**src/rtl/cpu3_sum_display_if.sv**
```systemverilog
// Board-side signal bundle for the CPU3 sum display: slide switches in,
// multiplexed 7-segment drives out.
interface cpu3_sum_display_if;
  logic sw0, sw1, sw2, sw3, sw4, sw5, sw6, sw7, sw8, sw9, sw10, sw11, sw12, sw13;
  logic a, b, c, d, e, f, g, dp;
  logic d0, d1, d2, d3, d4, d5, d6, d7;

  modport master (
    output sw0, sw1, sw2, sw3, sw4, sw5, sw6, sw7, sw8, sw9, sw10, sw11, sw12, sw13,
    input  a, b, c, d, e, f, g, dp,
    input  d0, d1, d2, d3, d4, d5, d6, d7
  );

  modport slave (
    input  sw0, sw1, sw2, sw3, sw4, sw5, sw6, sw7, sw8, sw9, sw10, sw11, sw12, sw13,
    output a, b, c, d, e, f, g, dp,
    output d0, d1, d2, d3, d4, d5, d6, d7
  );
endinterface

```
**src/rtl/cpu3_sum_display.sv**
```systemverilog
// CPU3 board top: iterative S = 1+..+N, double-dabble to 8 BCD digits,
// shown on a scanned common-anode 8-digit display.
module cpu3_sum_display #(
  parameter int SCAN_DIV = 16
) (
  input  logic            clk,
  input  logic            sw14,
  cpu3_sum_display_if.slave io
);
  localparam int SW = $clog2(SCAN_DIV);

  typedef enum logic [1:0] {IDLE, SUM, CONV, DONE} state_t;

  logic        rst_n;
  state_t      state, state_nx;
  logic        sw13_q, start;
  logic [12:0] n, sw_n;
  logic [13:0] i;
  logic [24:0] acc;
  logic [4:0]  cnt;
  logic [31:0] bcd, bcd_adj, disp;
  logic [SW+2:0] scan;
  logic [2:0]  idx;
  logic [3:0]  nib;
  logic [6:0]  seg;
  logic [7:0]  dig;

  assign rst_n = sw14;
  assign start = io.sw13 & ~sw13_q;
  assign sw_n  = {io.sw12, io.sw11, io.sw10, io.sw9, io.sw8, io.sw7, io.sw6,
                  io.sw5, io.sw4, io.sw3, io.sw2, io.sw1, io.sw0};

  // Per-digit add-3 correction applied before every double-dabble shift
  for (genvar k = 0; k < 8; k++) begin : g_dd
    assign bcd_adj[4*k +: 4] = (bcd[4*k +: 4] >= 4'd5) ? bcd[4*k +: 4] + 4'd3
                                                       : bcd[4*k +: 4];
  end

  always_ff @(posedge clk or negedge rst_n) begin
    if (!rst_n) state <= IDLE;
    else        state <= state_nx;
  end

  always_comb begin
    state_nx = state;
    case (state)
      IDLE: if (start) state_nx = SUM;
      SUM:  if (i > {1'b0, n}) state_nx = CONV;
      CONV: if (cnt == 5'd24) state_nx = DONE;
      DONE: if (!io.sw13) state_nx = IDLE;
      default: state_nx = IDLE;
    endcase
  end

  always_ff @(posedge clk or negedge rst_n) begin
    if (!rst_n) begin
      sw13_q <= 1'b0;
      n      <= '0;
      i      <= '0;
      acc    <= '0;
      cnt    <= '0;
      bcd    <= '0;
      disp   <= '0;
    end else begin
      sw13_q <= io.sw13;
      case (state)
        IDLE: if (start) begin
          n   <= sw_n;
          acc <= '0;
          i   <= 14'd1;
        end
        SUM: if (i <= {1'b0, n}) begin
          acc <= acc + {11'd0, i};
          i   <= i + 14'd1;
        end else begin
          bcd <= '0;
          cnt <= '0;
        end
        CONV: begin
          // {bcd,acc} shifts left as one 57-bit register
          bcd <= {bcd_adj[30:0], acc[24]};
          acc <= {acc[23:0], 1'b0};
          cnt <= cnt + 5'd1;
          if (cnt == 5'd24) disp <= {bcd_adj[30:0], acc[24]};
        end
        default: ;
      endcase
    end
  end

  always_ff @(posedge clk or negedge rst_n) begin
    if (!rst_n) scan <= '0;
    else        scan <= scan + 1'b1;
  end

  assign idx = scan[SW+2:SW];
  assign nib = disp[{idx, 2'b00} +: 4];
  assign dig = ~(8'b1 << idx);

  always_comb begin
    seg = 7'b111_1111;
    case (nib)
      4'd0: seg = 7'b100_0000;
      4'd1: seg = 7'b111_1001;
      4'd2: seg = 7'b010_0100;
      4'd3: seg = 7'b011_0000;
      4'd4: seg = 7'b001_1001;
      4'd5: seg = 7'b001_0010;
      4'd6: seg = 7'b000_0010;
      4'd7: seg = 7'b111_1000;
      4'd8: seg = 7'b000_0000;
      4'd9: seg = 7'b001_0000;
      default: seg = 7'b111_1111;
    endcase
  end

  assign {io.g, io.f, io.e, io.d, io.c, io.b, io.a} = seg;
  assign io.dp = 1'b1;
  assign {io.d7, io.d6, io.d5, io.d4, io.d3, io.d2, io.d1, io.d0} = dig;
endmodule

```
**src/flat_wrapper.sv**
```systemverilog
// flat-port wrapper written by rule: the top's interface ports become plain ports
module cpu3_sum_display_flat 
#(
  parameter int SCAN_DIV = 16
)
  (clk, sw14, io_sw0, io_sw1, io_sw2, io_sw3, io_sw4, io_sw5, io_sw6, io_sw7, io_sw8, io_sw9, io_sw10, io_sw11, io_sw12, io_sw13, io_a, io_b, io_c, io_d, io_e, io_f, io_g, io_dp, io_d0, io_d1, io_d2, io_d3, io_d4, io_d5, io_d6, io_d7);
  cpu3_sum_display_if io_i ();
  input  logic clk;
  input  logic sw14;
  input wire logic [$bits(io_i.sw0)-1:0] io_sw0;
  input wire logic [$bits(io_i.sw1)-1:0] io_sw1;
  input wire logic [$bits(io_i.sw2)-1:0] io_sw2;
  input wire logic [$bits(io_i.sw3)-1:0] io_sw3;
  input wire logic [$bits(io_i.sw4)-1:0] io_sw4;
  input wire logic [$bits(io_i.sw5)-1:0] io_sw5;
  input wire logic [$bits(io_i.sw6)-1:0] io_sw6;
  input wire logic [$bits(io_i.sw7)-1:0] io_sw7;
  input wire logic [$bits(io_i.sw8)-1:0] io_sw8;
  input wire logic [$bits(io_i.sw9)-1:0] io_sw9;
  input wire logic [$bits(io_i.sw10)-1:0] io_sw10;
  input wire logic [$bits(io_i.sw11)-1:0] io_sw11;
  input wire logic [$bits(io_i.sw12)-1:0] io_sw12;
  input wire logic [$bits(io_i.sw13)-1:0] io_sw13;
  output wire logic [$bits(io_i.a)-1:0] io_a;
  output wire logic [$bits(io_i.b)-1:0] io_b;
  output wire logic [$bits(io_i.c)-1:0] io_c;
  output wire logic [$bits(io_i.d)-1:0] io_d;
  output wire logic [$bits(io_i.e)-1:0] io_e;
  output wire logic [$bits(io_i.f)-1:0] io_f;
  output wire logic [$bits(io_i.g)-1:0] io_g;
  output wire logic [$bits(io_i.dp)-1:0] io_dp;
  output wire logic [$bits(io_i.d0)-1:0] io_d0;
  output wire logic [$bits(io_i.d1)-1:0] io_d1;
  output wire logic [$bits(io_i.d2)-1:0] io_d2;
  output wire logic [$bits(io_i.d3)-1:0] io_d3;
  output wire logic [$bits(io_i.d4)-1:0] io_d4;
  output wire logic [$bits(io_i.d5)-1:0] io_d5;
  output wire logic [$bits(io_i.d6)-1:0] io_d6;
  output wire logic [$bits(io_i.d7)-1:0] io_d7;
  assign io_i.sw0 = io_sw0;
  assign io_i.sw1 = io_sw1;
  assign io_i.sw2 = io_sw2;
  assign io_i.sw3 = io_sw3;
  assign io_i.sw4 = io_sw4;
  assign io_i.sw5 = io_sw5;
  assign io_i.sw6 = io_sw6;
  assign io_i.sw7 = io_sw7;
  assign io_i.sw8 = io_sw8;
  assign io_i.sw9 = io_sw9;
  assign io_i.sw10 = io_sw10;
  assign io_i.sw11 = io_sw11;
  assign io_i.sw12 = io_sw12;
  assign io_i.sw13 = io_sw13;
  assign io_a = io_i.a;
  assign io_b = io_i.b;
  assign io_c = io_i.c;
  assign io_d = io_i.d;
  assign io_e = io_i.e;
  assign io_f = io_i.f;
  assign io_g = io_i.g;
  assign io_dp = io_i.dp;
  assign io_d0 = io_i.d0;
  assign io_d1 = io_i.d1;
  assign io_d2 = io_i.d2;
  assign io_d3 = io_i.d3;
  assign io_d4 = io_i.d4;
  assign io_d5 = io_i.d5;
  assign io_d6 = io_i.d6;
  assign io_d7 = io_i.d7;
  cpu3_sum_display #(.SCAN_DIV(SCAN_DIV)) u_core (.clk(clk), .sw14(sw14), .io(io_i));
endmodule
```
**config.mk**
```make
export PLATFORM = ihp-sg13g2
export DESIGN_NAME = cpu3_sum_display_flat
export DESIGN_NICKNAME = d
export VERILOG_FILES = /design/src/rtl/cpu3_sum_display_if.sv /design/src/rtl/cpu3_sum_display.sv /design/src/flat_wrapper.sv
export SDC_FILE = /design/constraint.sdc
export NUM_CORES = 1
export LEC_CHECK = 0
export ABC_CLOCK_PERIOD_IN_PS = 1600
export BUFFER_PORTS_ARGS = -buffer_cell sg13g2_buf_2
export CAP_MARGIN = 20
export CORE_MARGIN = 20
export CORE_UTILIZATION = 44
export CTS_CLUSTER_DIAMETER = 120
export CTS_CLUSTER_SIZE = 7
export DETAILED_ROUTE_END_ITERATION = 8
export PLACE_DENSITY = 0.67
export SETUP_SLACK_MARGIN = 0.3
export SYNTH_ARGS = -nofsm -noshare
export SYNTH_HDL_FRONTEND = slang
export SYNTH_SLANG_ARGS = --single-unit
```
**constraint.sdc**
```tcl
create_clock -name clk -period 1.6 [get_ports clk]
set_input_delay 0.16 -clock clk [delete_from_list [all_inputs] [get_ports clk]]
set_output_delay 0.16 -clock clk [all_outputs]
set_load 0.05 [all_outputs]
```
==> impl_metrics.ini, run 1 <==
[logic_synthesis]
ys_seq_elements = 131
synthDistinctLibCells = 40
ys_seq_area_share_pct = 42.9
syn_nets = 975
synthTopCellsByArea = dfrbpq_1, o21ai_1, mux2_1, nand2_1, nor2_1
synth_top_area_share_pct = 42.9
synth_flop_cell = dfrbpq_1
yosysTopAreaCell = dfrbpq_1
syn_inst = 959
synth_warnings = 1
netlist_area_sq_um = 15000
avgSynthCellArea_sq_um = 15.6

[clock_network]
htree_levels = 5
tritoncts = done
clk_pin_slew_ns = 0.03
cts-buffers-inserted = 49
root_buffer = buf_8
clock_sinks = 131
clk_latency_ns = 0.37
clockBufferDepth = 3

[power]
power.leakage_nw = 1070
p_total_mw = 13.4
peakVddDrop_v = 0.0142
cellPowerDensity_nw_per_um2 = 721

[final_layout]
drive_gt1_share_pct = 20.0
final_cell_mix = buf_1, dfrbpq_1, o21ai_1
n_antenna_cell = 0
final_area_sq_um = 18600
fin_nets = 1185
final_common_cell = buf_1
final_cells = 1172
area_growth_pct = 24.2

[detailed_routing]
wl_microns = 28100
wl_metal2_microns = 15000
wl_metal3_microns = 12000
maxUsedRoutingLayer = Metal4
drcViolationCount = 0
drtPass1Iterations = 5
vias = 7434
drtIter0Drc = 374
viasPerCell = 6.34
wl_metal4_microns = 1080
post_drt_wl_per_cell_microns = 24.0
ant_nets = 0

[die]
rows = 48
start_util_pct = 44.9
die_h_microns = 224
fp.coreArea_sq_um = 33400
die_w_microns = 224
taps = 0
die-area_sq_um = 50400
pin_count = 32

[sta]
setup-violations-final = 76
finClkSkew_ns = 0.00598
post-route-min-period_ns = 1.74
timing.final.ws_setup_ns = -0.141
worst_pin_slew_ns = 0.236
slew_headroom_pct = 90.6
drv_fanout = 1
rsz0062_at_grt = true
hold_viol_final = 0
maxSlewViolCount = 0
max_freq_mhz = 574
period_share_pct = 109

[global_routing]
overflow = 0
antenna_found_initial = 0
first_global_vias = 7348
track_usage_pct = 7.35
grt_max_degree = 17
grt_pass1_wl_microns = 45000

[worst_hold_path]
hold_class = in2async

[placed_design]
dpl.hpwl_microns = 19700
io_buffers = 30
post_dp_cell_area_sq_um = 15500
routabilityCongestion = 0.522
dp_cells = 1043
place_ws_ns = -0.0749

[worst_setup_path]
cp_max_fo = 6
start_kind = flip-flop
arrival_ns = 1.58
crit_type = reg2out
end_kind = output port
cp.required_ns = 1.44

[job]
maxCapViolations = 0

[outcome]
violations = fanout limit, setup timing
status = finished with violations
power by group:
part           internal, mW  switching [mW]
combinational          1.71            1.70
clock                  2.98            1.23
sequential             5.32           0.470
total                  10.0            3.40
cell usage after synthesis, types with 4 or more instances:
master / instances
mux4_1: 8
a22oi_1: 36
or3_1: 9
nand3b_1: 11
nor2b_1: 17
nand4_1: 9
inv_1: 48
buf_2: 19
a21o_1: 15
o21ai_1: 116
nand2_1: 82
buf_1: 45
buf_4: 8
a221oi_1: 8
mux2_1: 40
nor2_1: 75
buf_8: 15
nand2b_1: 26
nor4_2: 4
xor2_1: 10
dfrbpq_1: 131
nor3_1: 25
and3_1: 8
xnor2_1: 30
nand3_1: 39
or4_1: 4
and2_1: 26
a21oi_1: 60
or2_1: 14
state kept, by name, summed over array words and instances, names as in the netlist:
| register | flops |
|---|---|
| u_core.scan | 7 |
| u_core.n | 13 |
| u_core.cnt | 5 |
| u_core.i | 14 |
| u_core.bcd | 32 |
| u_core.disp | 32 |
| u_core.sw13_q | 1 |
| u_core.state | 2 |
| u_core.acc | 25 |
worst paths after layout:
kind | to | depth (start not counted) | slack (ns) | start
min in group clk | u_core.sw13_q | 2 | 0.29 | io_sw13
max in group asynchronous | u_core.disp[24] | 4 | 0.95 | sw14
max reg2reg | u_core.acc[5] | 13 | -0.10 | u_core.i[4]
min | u_core.acc[23] | 2 | 0.21 | sw14
min reg2reg | u_core.scan[2] | 1 | 0.30 | u_core.scan[2]
max | io_a | 10 | -0.14 | u_core.scan[5]
kinds of logic (layout without fill, tap and decap cells):
| group | Yosys count | count (layout) | synth area share, % |
|---|---|---|---|
| XOR/XNOR | 40 | 40 | 3.88 |
| AND/OR/NAND/NOR | 365 | 365 | 21.9 |
| AO/OA/AOI/OAI | 237 | 237 | 15.5 |
| buffers and inverters | 137 | 350 | 8.83 |
| flip-flops | 131 | 131 | 42.9 |
| other | 1 | 1 | 0.0485 |
| multiplexers | 48 | 48 | 6.89 |
routing by layer:
layer	GRT usage, %	up-vias
Metal2	18.5	3398
Metal3	11.6	198
Metal4	0.0174	0
Metal5	0	-
Metal1	-	3838
repair_timing:
item | 4_1_cts | 5_1_grt
pin swaps | 41 | 27
setup buffers | 43 | 18
hold buffers | 14 | 0
resized for setup | 102 | 42
endpoints found under the setup margin | 123 | 125
endpoints found under the hold margin | 14 | 0
worst max-delay path, stage by stage (launching register included):
cell and delay, ns:
dfrbpq_2 0.21, buf_8 0.09, mux4_1 0.24, nor2b_1 0.09, a21oi_2 0.13, buf_1 0.11
nand2b_1 0.05, o21ai_1 0.04, a22oi_1 0.08, inv_1 0.07, buf_8 0.09
stage by stage:
stage	setup TNS (ns)	hold WS [ns]	util, %
2_1_floorplan	0	0.192	-
3_3_place_gp	-0.375	0.274	46.4
4_1_cts	-1.26	0.208	54.4
6_report	-3.75	0.207	55.7
5_1_grt	-13.16	0.209	55.7
3_5_place_dp	-1.64	0.279	46.4
layout make-up:
type                       instances  area, sq um
clock inverter                     3         16.3
multi-input combinational        690         7470
tie                                1         7.26
timing repair buffer             248         2860
fill                            1773        14800
clock buffer                      51         1520
inverter                          48          267
sequential                       131         6440
(Power assumes the default switching activity.)
==> inputs of run 2 (changes only) <==
- ABC_CLOCK_PERIOD_IN_PS: 1600 -> 1500
- clock period: 1.6 -> 1.5 ns (I/O delays scaled with it)
==> impl_metrics.ini, run 2 (synthesis results as in run 1) <==
[worst_setup_path]
cp_slowest_stage_delay_ns = 0.19
critPathSlowestCell = dfrbpq_2
crit_start = u_core.n[5]
r2r_cells = 14
crit_type = reg2reg
reg2reg_slack_ns = -0.23
reg2reg_from = u_core.n[5]
cp_max_fo = 6
crit_chain = buf_2, nand2b_2, buf_2, a21oi_2, buf_1, a221oi_1, o21ai_1, buf_2, a22oi_1, buf_4, and2_2, buf_8, o21ai_1, o21ai_1
start_kind = flip-flop
cp.required_ns = 1.74
end_kind = flip-flop
endpoint = u_core.i[2]
arrival_ns = 1.97
reg2reg_to = u_core.i[2]

[final_layout]
reg_top3 = u_core.bcd: 32 flops, u_core.disp: 32 flops, u_core.acc: 25 flops
final_common_cell = buf_1
final_area_sq_um = 18900
n_antenna_cell = 0
final_cell_mix = buf_1, dfrbpq_1, o21ai_1
area_growth_pct = 26.5
multi_input_area_sq_um = 7440
drive_gt1_share_pct = 19.5
regArea_sq_um = 6440
fin_nets = 1223
fillers = 1717

[global_routing]
track_usage_pct = 7.47
antenna_found_initial = 0
grt_max_degree = 17
busiest_layer = Metal2
grtUsagemetal3_pct = 12.2
use_metal4_pct = 0.0261
grt_pass1_wl_microns = 45600
overflow = 0
first_global_vias = 7452
grt_use_metal2_pct = 18.3

[detailed_routing]
post_drt_wl_per_cell_microns = 23.8
wl_microns = 28700
viasPerCell = 6.11
vias = 7382
drtIter0Drc = 423
ant_nets = 0
drcViolationCount = 0
drtPass1Iterations = 5

[die]
fp.coreArea_sq_um = 33400
start_util_pct = 44.9
die-area_sq_um = 50400
die_h_microns = 224
taps = 0
rows = 48
pin_count = 32
die_w_microns = 224

[power]
p_total_mw = 14.6
peakVddDrop_v = 0.0114
cellPowerDensity_nw_per_um2 = 770
power.leakage_nw = 1060

[sta]
rsz0062_at_grt = true
worst_pin_slew_ns = 0.237
slew_headroom_pct = 90.5
finClkSkew_ns = 0.00683
setup-violations-final = 85
whs_ns = 0.0226
post-route-min-period_ns = 1.73
max_freq_mhz = 579
period_share_pct = 115
hold_viol_final = 0
maxSlewViolCount = 0
drv_fanout = 1
finalSetupTns_ns = -13.41
timing.final.ws_setup_ns = -0.228

[placed_design]
io_buffers = 30
dpl.hpwl_microns = 20200
post_dp_cell_area_sq_um = 15900
routabilityCongestion = 0.541

[clock_network]
clockBufferDepth = 3
tritoncts = done
htree_levels = 5
root_buffer = buf_8
clock_sinks = 131
cts-buffers-inserted = 49
clk_latency_ns = 0.37
clk_pin_slew_ns = 0.03

[job]
maxCapViolations = 0

[outcome]
violations = fanout limit, setup timing
status = finished with violations

[worst_hold_path]
hold_class = in2reg
run 2: changes by cell type in the layout (fill, tap and decap cells not counted), moves of 2 or more:
cell,delta
buf_1,+31
buf_2,+4
buf_4,-4
buf_8,+5
inv_1,-2
inv_2,+2
nand2_1,+2
nand2_2,-2
nor3_1,+2
nor3_2,-2
run 2: through the flow:
step	worst slack, ns	cells	util, %
2_1_floorplan	0.0534	959	-
3_3_place_gp	-0.130	1102	47.7
3_5_place_dp	-0.144	1103	47.8
4_1_cts	-0.219	1194	55.4
5_1_grt	-0.351	1209	56.7
6_report	-0.228	1209	56.7
run 2: what timing repair did:
action                                  in CTS  in global routing
pin swaps                                   35                 21
resized for setup                          101                 45
endpoints found under the setup margin     115                132
setup buffers                               24                 15
hold buffers                                14                  0
hold endpoints to repair                    14                  0
run 2: power by group:
group	switching [mW]	internal, mW
logic	1.93	2.04
clock network	1.32	3.17
registers	0.452	5.67
run 2: worst min path at each step:
stage	from	slack, ns	to	depth (start not counted)
2_1_floorplan	io_sw13	0.18	u_core.sw13_q	0
3_3_place_gp	io_sw13	0.27	u_core.sw13_q	1
3_5_place_dp	io_sw13	0.27	u_core.sw13_q	1
4_1_cts	io_sw13	0.01	u_core.state[0]	3
5_1_grt	io_sw13	0.02	u_core.state[0]	3
6_report	io_sw13	0.02	u_core.state[0]	3
run 2: critical path: cells and delay by family (launching register included):
family / cells / cell delay (ns)
DFF: 1 / 0.19
and+or+nand+nor: 2 / 0.21
AOI/OAI and AO/OA: 6 / 0.58
buffers and inverters: 6 / 0.63
run 2: per-layer routing:
metal / vias to the layer above / part of all wire, % / wire, microns
Metal5: - / 0 / 0
Metal4: 0 / 2.9 / 829
Metal1: 3894 / - / -
Metal2: 3315 / 52 / 15000
Metal3: 173 / 45 / 12900
run 2: cell type report:
| type | count | area share, % |
|---|---|---|
| clock inverters | 3 | 0.0863 |
| flip-flops and latches | 131 | 34.0 |
| repair buffers | 286 | 17.1 |
| tie cells | 1 | 0.0383 |
| clock buffers | 50 | 7.99 |
| multi-input cells | 690 | 39.3 |
| inverters | 48 | 1.47 |
==> inputs of run 3 (changes only) <==
- SKIP_LAST_GASP: not set -> 1
==> impl_metrics.ini, run 3 (synthesis results as in run 1) <==
[outcome]
status = finished with violations
violations = fanout limit, setup timing

[worst_setup_path]
end_kind = output port
r2r_cells = 14
reg2reg_slack_ns = -0.22
arrival_ns = 1.61
crit_start = u_core.scan[5]
cp.required_ns = 1.35
reg2reg_from = u_core.n[5]
reg2reg_to = u_core.i[2]
endpoint = io_f
cp_max_fo = 8
start_kind = flip-flop
crit_type = reg2out

[die]
pin_count = 32
die_h_microns = 224
taps = 0
start_util_pct = 44.9
die-area_sq_um = 50400
rows = 48
die_w_microns = 224
fp.coreArea_sq_um = 33400

[detailed_routing]
wl_metal2_microns = 15000
vias = 7422
post_drt_wl_per_cell_microns = 23.8
wl_metal3_microns = 12800
drtIter0Drc = 412
wl_microns = 28800
ant_nets = 0
viasPerCell = 6.14
drtPass1Iterations = 5
drcViolationCount = 0
wl_metal4_microns = 973

[final_layout]
n_antenna_cell = 0
final_area_sq_um = 18900
fin_nets = 1223
final_cell_mix = buf_1, dfrbpq_1, o21ai_1
drive_gt1_share_pct = 19.6
final_common_cell = buf_1
reg_top3 = u_core.bcd: 32 flops, u_core.disp: 32 flops, u_core.acc: 25 flops
area_growth_pct = 26.3

[sta]
post-route-min-period_ns = 1.76
whs_ns = 0.0227
max_freq_mhz = 568
finalSetupTns_ns = -13.65
hold_viol_final = 0
worst_pin_slew_ns = 0.240
drv_fanout = 1
finClkSkew_ns = 0.00673
period_share_pct = 117
setup-violations-final = 85
rsz0062_at_grt = true
maxSlewViolCount = 0
timing.final.ws_setup_ns = -0.260
slew_headroom_pct = 90.4

[clock_network]
cts-buffers-inserted = 49
tritoncts = done
root_buffer = buf_8
clock_sinks = 131
htree_levels = 5
clk_pin_slew_ns = 0.03
clk_latency_ns = 0.37
clockBufferDepth = 3

[job]
maxCapViolations = 0

[global_routing]
antenna_found_initial = 0
grt_max_degree = 17
track_usage_pct = 7.46
first_global_vias = 7461
overflow = 0
grt_pass1_wl_microns = 45500

[placed_design]
routabilityCongestion = 0.541
io_buffers = 30
post_dp_cell_area_sq_um = 15900
dpl.hpwl_microns = 20200

[power]
cellPowerDensity_nw_per_um2 = 772
peakVddDrop_v = 0.0114
power.leakage_nw = 1070

[worst_hold_path]
hold_class = in2reg
==> run 3: layer usage <==
layer   vias up  global-route usage [%]  share of wire [%]
Metal5        -                       0                  0
Metal4        0                  0.0261                3.4
Metal3      193                    12.2                 44
Metal2     3334                    18.3                 52
Metal1     3895                       -                  -
==> run 3: critical path, stage by stage (launching register included) <==
cell      delay, ns
dfrbpq_2       0.20
buf_16         0.09
buf_2          0.08
mux4_1         0.22
mux2_2         0.18
nor2_1         0.07
nor2_1         0.06
inv_1          0.04
o21ai_1        0.06
o21ai_1        0.06
buf_4          0.17
==> run 3: layout make-up <==
cell class | count | area, sq um
repair buffers | 286 | 3220
multi-input cells | 690 | 7430
tie cells | 1 | 7.26
clock inverters | 3 | 16.3
fillers | 1713 | 14500
flip-flops and latches | 131 | 6440
clock buffers | 50 | 1510
inverters | 48 | 265
==> run 3: through the flow <==
stage	cells	utilization (%)	setup WS, ns	power [mW]
2_1_floorplan	959	-	0.0534	8.62
5_1_grt	1209	56.7	-0.408	15.2
4_1_cts	1194	55.1	-0.226	14.3
3_5_place_dp	1103	47.8	-0.144	9.37
3_3_place_gp	1102	47.7	-0.130	9.33
6_report	1209	56.7	-0.260	14.6
==> run 3: what timing repair did <==
action,CTS,global route
setup endpoints to repair,115,132
setup buffers,24,15
endpoints found under the hold margin,14,0
resized for setup,85,54
hold buffers,14,0
pin swaps,33,29
==> run 3: where the power goes <==
group	switching, mW	internal (mW)	total [mW]
registers	0.451	5.67	6.12
clock network	1.32	3.17	4.49
logic	1.93	2.04	3.97
total	3.70	10.9	14.6
==> run 3: how the worst min path moves through the flow <==
stage	cells after the start	to	startpoint
floorplan	0	u_core.sw13_q	io_sw13
global placement	1	u_core.sw13_q	io_sw13
detailed placement	1	u_core.sw13_q	io_sw13
CTS	3	u_core.state[0]	io_sw13
global route	3	u_core.state[0]	io_sw13
finish	3	u_core.state[0]	io_sw13
